==> src/rtl/regport_arbiter.sv <==
// Two-requester register-file write-port arbiter with alternating tie priority,
// one-cycle registered write outputs and a saturating contention counter.
// Optional combinational forwarding ports are enabled by defining REGARB_FWD_EN.
module regport_arbiter #(
    parameter int DATA_W = 32,
    parameter int ADDR_W = 5,
    parameter int CNT_W  = 16
) (
    input  logic              clk,
    input  logic              rst,
    input  logic              stall,
    input  logic              a_valid,
    input  logic [ADDR_W-1:0] a_addr,
    input  logic [DATA_W-1:0] a_data,
    output logic              a_ready,
    input  logic              b_valid,
    input  logic [ADDR_W-1:0] b_addr,
    input  logic [DATA_W-1:0] b_data,
    output logic              b_ready,
    output logic              regWrite,
    output logic [ADDR_W-1:0] regWaddr,
    output logic [DATA_W-1:0] data,
    output logic              last_b,
    output logic [CNT_W-1:0]  contention
`ifdef REGARB_FWD_EN
    ,
    input  logic [ADDR_W-1:0] fwd_addr,
    output logic              fwd_hit,
    output logic [DATA_W-1:0] fwd_data
`endif
);

    // Handshake: a transfer happens on a rising edge where valid and ready are
    // both high; ready never depends on whether the requester will keep valid.
    logic              regwrite_q, regwrite_d;
    logic [ADDR_W-1:0] regwaddr_q, regwaddr_d;
    logic [DATA_W-1:0] data_q, data_d;
    logic              last_b_q, last_b_d;
    logic [CNT_W-1:0]  cnt_q, cnt_d;

    // On a tie the requester that did not win the previous grant goes next.
    always_comb begin
        a_ready = 1'b0;
        b_ready = 1'b0;
        if (!rst && !stall) begin
            if (a_valid && (!b_valid || last_b_q)) begin
                a_ready = 1'b1;
            end else if (b_valid) begin
                b_ready = 1'b1;
            end
        end
    end

    always_comb begin
        regwrite_d = 1'b0;
        regwaddr_d = regwaddr_q;
        data_d     = data_q;
        last_b_d   = last_b_q;
        cnt_d      = cnt_q;
        if (a_ready) begin
            regwaddr_d = a_addr;
            data_d     = a_data;
            regwrite_d = |a_addr;
            last_b_d   = 1'b0;
        end else if (b_ready) begin
            regwaddr_d = b_addr;
            data_d     = b_data;
            regwrite_d = |b_addr;
            last_b_d   = 1'b1;
        end
        // Counts raw overlap of requests, stalled or not, and sticks at all-ones.
        if (a_valid && b_valid && !(&cnt_q)) begin
            cnt_d = cnt_q + CNT_W'(1);
        end
    end

    always_ff @(posedge clk) begin
        if (rst) begin
            regwrite_q <= 1'b0;
            regwaddr_q <= '0;
            data_q     <= '0;
            last_b_q   <= 1'b1;
            cnt_q      <= '0;
        end else begin
            regwrite_q <= regwrite_d;
            regwaddr_q <= regwaddr_d;
            data_q     <= data_d;
            last_b_q   <= last_b_d;
            cnt_q      <= cnt_d;
        end
    end

    assign regWrite   = regwrite_q;
    assign regWaddr   = regwaddr_q;
    assign data       = data_q;
    assign last_b     = last_b_q;
    assign contention = cnt_q;

`ifdef REGARB_FWD_EN
    assign fwd_hit  = regwrite_q && (fwd_addr == regwaddr_q);
    assign fwd_data = data_q;
`endif

endmodule
==> config.mk <==
export PLATFORM = asap7
export DESIGN_NAME = regport_arbiter
export DESIGN_NICKNAME = d
export VERILOG_FILES = /design/src/rtl/regport_arbiter.sv
export SDC_FILE = /design/constraint.sdc
export NUM_CORES = 1
export LEC_CHECK = 0
export ABC_AREA = 1
export BUFFER_PORTS_ARGS = -buffer_cell BUFx2_ASAP7_75t_R
export CAP_MARGIN = 20
export CELL_PAD_IN_SITES_DETAIL_PLACEMENT = 1
export CELL_PAD_IN_SITES_GLOBAL_PLACEMENT = 1
export CORE_AREA = 1 1 14.7 14.9
export CORNER = TC
export DETAILED_ROUTE_END_ITERATION = 10
export DIE_AREA = 0 0 15.7 15.9
export HOLD_SLACK_MARGIN = 15.0
export PLACE_DENSITY = 0.63
export SETUP_SLACK_MARGIN = 50.0
export SYNTH_ARGS = -nofsm -noshare
export SYNTH_HDL_FRONTEND = slang
export SYNTH_SLANG_ARGS = --single-unit
==> constraint.sdc <==
# times in ps, capacitances in fF
create_clock -name clk -period 500 [get_ports clk]
set_input_delay 75 -clock clk [delete_from_list [all_inputs] [get_ports clk]]
set_output_delay 75 -clock clk [all_outputs]
set_load 2 [all_outputs]
Word level (Yosys, flattened, before mapping)
Index checks and enable logic that the tools add are counted.

storage, ports and cells
  flip-flop bits (word level) = 55
  latch bits = 0
  bits in writable memories = 0
  ROM bits = 0
  bits of input ports = 79
  output and inout bits = 57
  word-level logic and storage cells = 32
  memories = 0

operators by class
  $add $sub $neg = 1
  multiply operators = 0
  divide/modulo/power cells = 0
  $lt $le $gt $ge = 0
  equal/unequal tests = 0
  shifts and indexed selects = 0
  mux-type cells = 13
  bitwise operators = 0
  reduce and logical (&&, ||, !) cells = 13

operator list
  cell                                                              count
  32-bit 2-to-1 mux                                                 2
  16-bit by 1-bit adder with 16-bit output (second input constant)  1
  16-bit AND reduction                                              1
  5-bit 2-to-1 mux                                                  2
  5-bit OR reduction                                                2
  1-bit 2-to-1 mux                                                  9
  1-bit logical AND                                                 4
  1-bit logical NOT                                                 4
  2-bit nonzero test                                                1
  1-bit logical OR                                                  1

Longest topological paths before layout
Gate-level depths: netlist of the first run.

  depth in word-level cells = 7
  depth in mapped cells = 8
  depth with buffers taken out = 8

Worst setup path after synthesis of the first run
Ideal clock, no wire load.

  kind = in2out
  start point = in b_valid
  end point = out b_ready
  arrival = 194.5 ps
  required time = 425.0 ps
  setup slack = 230.5 ps
  cell stages on the path = 5
  path buffers = 2
  cells stage by stage = INVx1 -> OAI21x1 -> AND4x1 -> BUFx6f -> BUFx12f

between the ends
  word-level cells in the longest chain between the ends = 5
  elaborated cells between the ends (all ways) = 6
  those cells by class = mux (3); reduce/logical (3)

RTL lines
  what                  line  RTL
  start: declaration    16    input logic b_valid,
  1-bit logical NOT     46    if (a_valid && (!b_valid || last_b_q)) begin
  1-bit logical OR      46
  1-bit logical AND     46
  1-bit 2-to-1 mux (*)  46
  1-bit 2-to-1 mux (*)  45    if (!rst && !stall) begin
  end: declaration      19    output logic b_ready,

Every way passes the cells marked *; elsewhere a longest branch is shown, timed or not.

Worst setup path after layout of the first run
  start point = reg last_b_q (netlist: last_b)
  end point = out b_ready

between the ends
  word-level cells in the longest chain between the ends = 4

RTL lines
  what                      line  RTL
  start: declaration        38    logic last_b_q, last_b_d;
  start signal: assignment  88    last_b_q <= last_b_d;
  1-bit logical OR          46
  1-bit logical AND         46
  1-bit 2-to-1 mux          46
  1-bit 2-to-1 mux          45

Every way passes these cells.

==> results.sh, run 1 <==
export IMPL_cp_buffers_inverters=2
export IMPL_worst_pin_slew_ps=210.3
export IMPL_m4_usage_pct=3.010
export IMPL_core_sq_um=188.1
export IMPL_vias_per_cell=5.900
export IMPL_hold_buffers=0
export IMPL_drt_iter0_markers=51
export IMPL_crit_slowest_cell="DFFHQNx1"
export IMPL_die_h_um=15.90
export IMPL_cts_setup_buffers=0
export IMPL_start_util_pct=24.37
export IMPL_grt_busiest_layer="M2"
export IMPL_syn_inst=356
export IMPL_io_pins=136
export IMPL_cp_cell_sequence="INVx3 -> OAI21x1 -> AND4x1 -> BUFx2"
export IMPL_cts_tree="done"
export IMPL_fin_crit_ps=309.6
export IMPL_end_kind="primary output"
export IMPL_clk_pin_slew_worst_paths_ps=34
export IMPL_finalSetupViolCount=0
export IMPL_hold_violations=0
export IMPL_synth_top_area_share_pct=34.99
export IMPL_power_frac_clock_pct=26.1
export IMPL_r2r_setup_slack_ps=201
export IMPL_detailedPlace_worstSlack_ps=151.2
export IMPL_clock_latency_ps=62
export IMPL_power_uw=263.7
export IMPL_r2r_start="last_b$_SDFFE_PP1P_"
export IMPL_die_area_sq_um=249.6
export IMPL_cts_buffers=5
export IMPL_die_w_um=15.70
export IMPL_cts_htree_levels=2
export IMPL_syn_area_per_cell_sq_um=0.1288
export IMPL_power_internal_uw=182.9
export IMPL_m3_usage_pct=11.39
export IMPL_cp_max_fo=3
export IMPL_r2r_end="regWaddr[0]$_SDFFE_PP0P_"
export IMPL_yosys_warnings=1
export IMPL_use_m2_pct=11.87
export IMPL_grt_pass1_wl_mm=1.828
export IMPL_ys_seq_elements=55
export IMPL_drt_total_wl_mm=1.166
export IMPL_p_leak_uw=0.04426
export IMPL_max_stage_delay_ps=69
export IMPL_layout_commonest_cell="BUFx2"
export IMPL_n_antenna_cell=0
export IMPL_async_flop_share_pct=0
export IMPL_path_class="flop to primary output"
export IMPL_fin_area_sq_um=57.65
export IMPL_cts_num_sinks=55
export IMPL_switching_share_pct=30.62
export IMPL_switching_power_uw=80.75
export IMPL_grt_pass1_vias=3810
export IMPL_powerDensity_mw_per_mm2=4574
export IMPL_period_share_pct=61.92
export IMPL_post_route_util_pct=30.64
export IMPL_avgRoutedWirePerCell_um=1.983
export IMPL_grt_overflow_total=0
export IMPL_grt_max_degree=44
export IMPL_drive_above_1_share_pct=37.04
export IMPL_finalNetCount=564
export IMPL_worstPathArrival_ps=235
export IMPL_cp_start_kind="flop"
export IMPL_gp_congestion=0.5411
export IMPL_final_antenna_net_count=0
export IMPL_placed_cell_area_sq_um=56.85
export IMPL_rsz0062_at_grt="false"
export IMPL_hp_start="b_data[25]"
export IMPL_maxCapViolCount=0
export IMPL_hold_path_endpoint="data[25]$_SDFFE_PP0P_"
export IMPL_yosysSeqAreaShare_pct=34.99
export IMPL_layout_setup_ws_ps=190.4
export IMPL_irDropWorstVdd_v=0.001145
export IMPL_tns_ps=0
export IMPL_hold_depth=3
export IMPL_cts_buffer_depth=2
export IMPL_cp_top_family="flip-flops"
export IMPL_synth_main_ff_cell="DFFHQNx1"
export IMPL_synth_area_sq_um=45.84
export IMPL_ys_types=28
export IMPL_syn_num_nets=435
export IMPL_p_seq_share_pct=53.8
export IMPL_max_slew_margin_pct=34.29
export IMPL_grt_usage_pct=5.846
export IMPL_fmax_mhz=3230
export IMPL_rows=51
export IMPL_min_path_type="input port to flop"
export IMPL_power_frac_comb_pct=20.1
export IMPL_drt_pass1_iterations=2
export IMPL_io_buffer_count=135
export IMPL_netlist_top_cells_area="DFFHQNx1 35%, AOI221x1 16%, OAI21x1 11%"
export IMPL_slew_viol_final=0
export IMPL_vias=3469
export IMPL_reg2reg_depth=6
export IMPL_skew_ps=4.215
export IMPL_post_dp_hpwl_um=916.5
export IMPL_syn_to_final_growth_pct=25.76
export IMPL_root_buffer="BUFx4"
export IMPL_post_cts_resized=0
export IMPL_final_cell_mix="135 x BUFx2, 101 x INVx1, 55 x DFFHQNx1"
export IMPL_required_ps=425
export IMPL_yosysTopAreaCell="DFFHQNx1"
export IMPL_drc=0
export IMPL_status="completed"
-- flip-flops by register name (all words and copies together) (netlist names) --
name	cells
last_b	1
data	32
contention	16
regWrite	1
regWaddr	5
-- worst max path at each step --
stage	startpoint	to	slack (ps)	cells past startpoint
after floorplan	b_valid	b_ready	230	5
after global placement	rst	regWaddr[0]$_SDFFE_PP0P_	154	6
after detailed placement	rst	regWaddr[0]$_SDFFE_PP0P_	151	6
after CTS	last_b$_SDFFE_PP1P_	b_ready	186	4
after global routing	last_b$_SDFFE_PP1P_	b_ready	179	4
final	last_b$_SDFFE_PP1P_	b_ready	190	4
-- metal layers --
metal | routed length (um) | vias to the layer above
M3 | 524 | 185
M6 | 0 | 0
M4 | 107 | 73
M1 | - | 1402
M5 | 73 | 0
M7 | 0 | -
M2 | 460 | 1809
-- logic make-up after synthesis --
family                 count (synthesis)  synth area share (%)
flip-flops                            55                 34.99
AO/OA/AOI/OAI                        106                 33.08
buffers and inverters                121                 14.98
AND/OR/NAND/NOR                       74                 16.95
-- worst reg2reg max path: cells and delay by family, from the launching register on --
kind,cells,stage delay [ps]
DFF,1,69
buffers and inverters,3,87
AOI/OAI and AO/OA,3,132
-- area by class of cell --
type	count	area (sq um)
Clock buffer	5	0.5103
Tap cell	102	2.974
Timing Repair Buffer	138	10.16
Multi-Input combinational cell	180	22.93
Inverter	105	4.739
Fill cell	1067	130.5
Clock inverter	3	0.2916
Sequential cell	55	16.04
-- power groups by stage --
stage	logic, uW	registers [uW]	clock network [uW]
after floorplan	32.1	147	0
after global placement	53.1	148	0
after detailed placement	53.6	148	0
after CTS	53.7	142	71.5
after global routing	56.2	142	75.0
final	53.0	142	68.8
-- cells in the mapped netlist (5+ instances only) --
| library cell | number |
|---|---|
| NOR2x1 | 24 |
| AOI21x1 | 10 |
| OA21x2 | 8 |
| NAND3x1 | 5 |
| NOR2x2 | 9 |
| NAND2x1 | 16 |
| AO21x1 | 9 |
| AOI221x1 | 36 |
| AND2x2 | 8 |
| INVx1 | 102 |
| OAI21x1 | 42 |
| DFFHQNx1 | 55 |
-- stage by stage --
step / hold WS [ps] / std cells
floorplan: 57.18 / 356
global placement: 60.68 / 580
detailed placement: 59.99 / 580
CTS: 27.66 / 588
global route: 26.08 / 588
finish: 29.86 / 588
(Power assumes the default switching activity.)
==> run 2: changes to the inputs <==
Settings changed: PLACE_DENSITY 0.63 to 0.65.
Clock period 500 ps to 265 ps, I/O delays scaled along.
==> run 2 against run 1 <==
Compared with the run above:
- clock skew fell by 0.35 ps
- sequential cell count is the same
- clock-buffer cell count rose by 1
- sequential power increased by 89%
- register-to-register slack got worse by 180 ps
==> results.sh, run 2 (synthesis results as in run 1) <==
export IMPL_multi_input_area_sq_um=23.59
export IMPL_io_pins=136
export IMPL_use_m2_pct=13.20
export IMPL_post_dp_hpwl_um=942.3
export IMPL_p_leak_uw=0.07321
export IMPL_seq_area_sq_um=16.04
export IMPL_max_stage_delay_ps=67
export IMPL_gp_congestion=0.5405
export IMPL_largest_reg_flops=32
export IMPL_cp_buffers_inverters=2
export IMPL_skew_ps=3.861
export IMPL_grt_pass1_wl_mm=2.299
export IMPL_n_antenna_cell=0
export IMPL_min_path_type="input port to flop"
export IMPL_crit_slowest_cell="DFFHQNx1"
export IMPL_cp_start_kind="flop"
export IMPL_drt_total_wl_mm=1.472
export IMPL_io_buffer_count=135
export IMPL_period_share_pct=96.56
export IMPL_path_class="flop to primary output"
export IMPL_finalNetCount=740
export IMPL_max_slew_margin_pct=47.01
export IMPL_irDropWorstVdd_v=0.002291
export IMPL_vias_per_cell=5.641
export IMPL_cp_top_family="flip-flops"
export IMPL_hold_violations=0
export IMPL_die_area_sq_um=249.6
export IMPL_cp_max_fo=2
export IMPL_clk_pin_slew_worst_paths_ps=33
export IMPL_vias=4310
export IMPL_hold_ws_ps=17.40
export IMPL_drt_pass1_iterations=2
export IMPL_powerDensity_mw_per_mm2=7161
export IMPL_slew_viol_final=0
export IMPL_status="completed"
export IMPL_crit_start="last_b$_SDFFE_PP1P_"
export IMPL_fillers=1236
export IMPL_m3_usage_pct=16.20
export IMPL_finalSetupViolCount=0
export IMPL_final_antenna_net_count=0
export IMPL_post_route_util_pct=39.87
export IMPL_crit_cells=4
export IMPL_cts_buffer_depth=2
export IMPL_worstPathArrival_ps=216
export IMPL_cp_cell_sequence="INVx3 -> OAI21x1 -> AND4x2 -> BUFx6f"
export IMPL_hold_depth=4
export IMPL_fin_crit_ps=255.9
export IMPL_layout_commonest_cell="BUFx2"
export IMPL_reg2reg_depth=9
export IMPL_drt_iter0_markers=23
export IMPL_die_w_um=15.70
export IMPL_grt_usage_pct=7.309
export IMPL_r2r_start="last_b$_SDFFE_PP1P_"
export IMPL_cts_buffers=5
export IMPL_grt_max_degree=44
export IMPL_drive_above_1_share_pct=57.10
export IMPL_cts_htree_levels=2
export IMPL_rsz0062_at_grt="true"
export IMPL_r2r_setup_slack_ps=25
export IMPL_cts_num_sinks=55
export IMPL_grt_overflow_total=0
export IMPL_crit_path_end="b_ready"
export IMPL_core_sq_um=188.1
export IMPL_start_util_pct=24.37
export IMPL_detailedPlace_worstSlack_ps=13.43
export IMPL_rows=51
export IMPL_die_h_um=15.90
export IMPL_layout_setup_ws_ps=9.126
export IMPL_drc=0
export IMPL_grt_busiest_layer="M3"
export IMPL_m4_usage_pct=3.596
export IMPL_avgRoutedWirePerCell_um=1.927
export IMPL_root_buffer="BUFx4"
export IMPL_fmax_mhz=3908
export IMPL_syn_to_final_growth_pct=63.64
export IMPL_maxCapViolCount=0
export IMPL_worst_pin_slew_ps=169.6
export IMPL_end_kind="primary output"
export IMPL_grt_pass1_vias=4745
export IMPL_cts_tree="done"
export IMPL_required_ps=225
export IMPL_final_cell_mix="237 x BUFx2, 87 x INVx1, 55 x DFFHQNx1"
export IMPL_r2r_end="data[0]$_SDFFE_PP0P_"
export IMPL_clock_latency_ps=60
-- run 2: where the power goes --
group	switching (uW)	total, uW	internal [uW]	leakage (uW)
logic	68.5	146	77.5	0.0601
registers	8.57	268	259	0.0123
clock network	81.8	123	41.5	0.000819
-- run 2: final cells by class --
type                       count  share of cell area [%]
timing repair inverter         1                 0.09718
inverter                     105                   6.725
clock buffer                   6                  0.7775
tap                          102                   3.965
clock inverter                 2                  0.1944
timing repair buffer         313                   35.41
sequential                    55                   21.38
multi-input combinational    180                   31.45
-- run 2: how the worst min path moves through the flow --
| stage | startpoint | to | slack (ps) |
|---|---|---|---|
| after floorplan | b_addr[1] | regWaddr[1]$_SDFFE_PP0P_ | 48 |
| after global placement | contention[15]$_SDFFE_PP0P_ | contention[15]$_SDFFE_PP0P_ | 60 |
| after detailed placement | regWaddr[1]$_SDFFE_PP0P_ | regWaddr[1]$_SDFFE_PP0P_ | 60 |
| after CTS | a_data[15] | data[15]$_SDFFE_PP0P_ | 15 |
| after global routing | a_data[28] | data[28]$_SDFFE_PP0P_ | 15 |
| final | a_data[15] | data[15]$_SDFFE_PP0P_ | 17 |
-- run 2: worst register-to-register path: stages (launching register included) --
cell      delay [ps]
DFFHQNx1          67
INVx3             12
OAI21x1           16
BUFx3             23
NOR2x2            14
BUFx6f            22
INVx8             16
BUFx12f           23
OAI21x1           13
AOI221x1          22
-- run 2: repair_timing --
action | in CTS | in global routing
endpoints found under the hold margin | 37 | 7
setup endpoints to repair | 69 | 71
pin swaps | 29 | 13
cloned | 4 | 0
setup buffers | 28 | 9
hold buffers | 112 | 7
resized for setup | 61 | 26
-- run 2: metrics by stage --
step / setup TNS, ps / instance area (sq um) / cells / power (uW)
3_5_place_dp: 0 / 58.55 / 596 / 380.4
6_report: 0 / 75.01 / 764 / 537.2
5_1_grt: -3.567 / 75.01 / 764 / 555.8
2_1_floorplan: 0 / 45.93 / 356 / 338.5
4_1_cts: 0 / 72.71 / 748 / 535.7
3_3_place_gp: 0 / 58.55 / 596 / 379.5
-- run 2: routing by layer --
layer  vias up  wire length [um]
M1        1751                 -
M2        2283               512
M3         205               753
M4          71               126
M5           0                80
M6           0                 0
M7           -                 0
==> run 3: changes to the inputs <==
Settings changed: CORE_AREA 1 1 14.7 14.9 to 1 1 12.6 12.8, DIE_AREA 0 0 15.7 15.9 to 0 0 13.6 13.8, PLACE_DENSITY 0.65 to 0.83.
==> run 3 against run 2 <==
Compared with the run above:
- critical path depth did not move
- clock-buffer cell count rose by 1
- core utilization rose by 16 points
- non-clock buffer count fell by 1
- clock skew rose by 0.44 ps
- combinational power barely moved
- cell area fell by 0.19%
- sequential cell count did not move
- global-route usage rose by 2.7 points
- die area fell by 25%
- setup slack got worse by 4.7 ps
- critical path type unchanged
- largest cell class unchanged
==> results.sh, run 3 (synthesis results as in run 1) <==
export IMPL_period_share_pct=98.34
export IMPL_power_frac_comb_pct=23.8
export IMPL_final_antenna_net_count=0
export IMPL_fmax_mhz=3837
export IMPL_max_stage_delay_ps=67
export IMPL_n_antenna_cell=0
export IMPL_finalSetupViolCount=0
export IMPL_cts_buffer_depth=2
export IMPL_syn_to_final_growth_pct=63.33
export IMPL_switching_share_pct=27.77
export IMPL_powerDensity_mw_per_mm2=8272
export IMPL_grt_overflow_total=0
export IMPL_die_h_um=13.80
export IMPL_end_kind="primary output"
export IMPL_grt_max_degree=44
export IMPL_grt_pass1_wl_mm=2.363
export IMPL_fin_area_sq_um=74.87
export IMPL_seq_area_sq_um=16.04
export IMPL_hold_depth=4
export IMPL_cts_num_sinks=55
export IMPL_irDropWorstVdd_v=0.003689
export IMPL_largest_reg_flops=32
export IMPL_switching_power_uw=172.0
export IMPL_power_internal_uw=447.2
export IMPL_status="completed"
export IMPL_finalNetCount=739
export IMPL_layout_commonest_cell="BUFx2"
export IMPL_slew_viol_final=0
export IMPL_avgRoutedWirePerCell_um=2.209
export IMPL_root_buffer="BUFx4"
export IMPL_cp_start_kind="flop"
export IMPL_cp_cell_sequence="INVx3 -> OAI21x1 -> AND4x2 -> BUFx6f"
export IMPL_r2r_start="last_b$_SDFFE_PP1P_"
export IMPL_vias_per_cell=6.141
export IMPL_fillers=1019
export IMPL_gp_congestion=0.5427
export IMPL_rsz0062_at_grt="true"
export IMPL_worst_pin_slew_ps=108.3
export IMPL_cts_htree_levels=2
export IMPL_final_cell_mix="227 x BUFx2, 86 x INVx1, 55 x DFFHQNx1, 55 x BUFx3, 42 x OAI21x1"
export IMPL_worstPathArrival_ps=221
export IMPL_r2r_end="data[12]$_SDFFE_PP0P_"
export IMPL_drt_pass1_iterations=2
export IMPL_die_area_sq_um=187.7
export IMPL_drive_above_1_share_pct=56.73
export IMPL_io_pins=136
export IMPL_multi_input_area_sq_um=23.31
export IMPL_crit_slowest_cell="DFFHQNx1"
export IMPL_placed_cell_area_sq_um=58.01
export IMPL_drt_iter0_markers=47
export IMPL_max_slew_margin_pct=66.16
export IMPL_hp_start="a_data[21]"
export IMPL_reg2reg_depth=9
export IMPL_power_frac_clock_pct=32.9
export IMPL_skew_ps=4.298
export IMPL_drt_total_wl_mm=1.650
export IMPL_fin_crit_ps=260.6
export IMPL_maxCapViolCount=0
export IMPL_drc=0
export IMPL_p_seq_share_pct=43.3
export IMPL_p_leak_uw=0.07453
export IMPL_grt_pass1_vias=4621
export IMPL_required_ps=225
export IMPL_clock_latency_ps=62
export IMPL_vias=4587
export IMPL_rows=43
export IMPL_io_buffer_count=135
export IMPL_core_sq_um=134.2
export IMPL_grt_usage_pct=10.03
export IMPL_hold_path_endpoint="data[21]$_SDFFE_PP0P_"
export IMPL_clk_pin_slew_worst_paths_ps=37
export IMPL_post_dp_hpwl_um=926.8
export IMPL_cts_tree="done"
export IMPL_r2r_setup_slack_ps=20
export IMPL_cts_buffers=5
export IMPL_start_util_pct=34.17
export IMPL_hold_ws_ps=14.33
export IMPL_hold_violations=0
export IMPL_cp_max_fo=2
export IMPL_power_uw=619.3
export IMPL_min_path_type="input port to flop"
export IMPL_die_w_um=13.60
export IMPL_post_route_util_pct=55.80
export IMPL_path_class="flop to primary output"
==> run 3: cell count changes in the layout (fill, tap and decap cells not counted), moves of 2 or more <==
cell | previous run | this run
BUFx12f | 8 | 5
BUFx2 | 237 | 227
BUFx24 | 0 | 2
BUFx3 | 48 | 55
BUFx6f | 21 | 25
INVx2 | 12 | 9
INVx3 | 6 | 8
NAND3x1 | 2 | 4
NAND3x2 | 3 | 1
==> run 3: power groups by stage <==
stage / clock network (uW) / logic (uW) / registers, uW
detailed placement: 0 / 101 / 278
global placement: 0 / 99.7 / 278
global route: 211 / 153 / 269
finish: 204 / 147 / 268
CTS: 202 / 135 / 268
floorplan: 0 / 61.3 / 277
==> run 3: cell type report <==
cell class                      instances  area share [%]
Clock buffer                            7           1.850
Clock inverter                          1          0.1558
Inverter                              105           6.835
Multi-Input combinational cell        180           31.14
Sequential cell                        55           21.42
Tap cell                               86           3.350
Timing Repair Buffer                  312           35.15
Timing Repair inverter                  1         0.09737
==> run 3: worst max path at each step <==
stage / start / endpoint / slack [ps] / depth (start not counted)
6_report: last_b$_SDFFE_PP1P_ / b_ready / 4 / 4
5_1_grt: last_b$_SDFFE_PP1P_ / b_ready / -1 / 4
4_1_cts: last_b$_SDFFE_PP1P_ / b_ready / 6 / 4
3_5_place_dp: contention[0]$_SDFFE_PP0P_ / contention[10]$_SDFFE_PP0P_ / 15 / 7
3_3_place_gp: contention[0]$_SDFFE_PP0P_ / contention[10]$_SDFFE_PP0P_ / 18 / 7
2_1_floorplan: contention[9]$_SDFFE_PP0P_ / contention[10]$_SDFFE_PP0P_ / 28 / 7
==> run 3: per-stage QoR <==
step	instances	setup TNS [ps]	setup WS, ps
floorplan	356	0	28.14
global placement	580	0	17.92
detailed placement	580	0	15.40
CTS	725	0	5.748
global route	747	-1.343	-1.343
finish	747	0	4.396
==> run 3: what timing repair did <==
action                                  CTS  global route
endpoints found under the setup margin   67            75
cloned                                    1             2
pin swaps                                22             9
hold buffers                            105             6
setup buffers                            31            14
resized for setup                        51            34
endpoints found under the hold margin    37             6
==> run 3: worst max-delay path, delay by kind of cell, from the launching register on <==
family | cells | cell delay [ps]
compound gates | 1 | 18
buf+inv | 2 | 32
flops | 1 | 67
simple gates | 1 | 43
==> run 3: routing by layer <==
metal	routed length, um	vias to the layer above	GRT usage [%]
M1	-	1751	-
M2	529	2473	18.09
M3	893	283	22.69
M4	150	80	4.487
M5	77	0	3.204
M6	0	0	0
M7	0	-	0
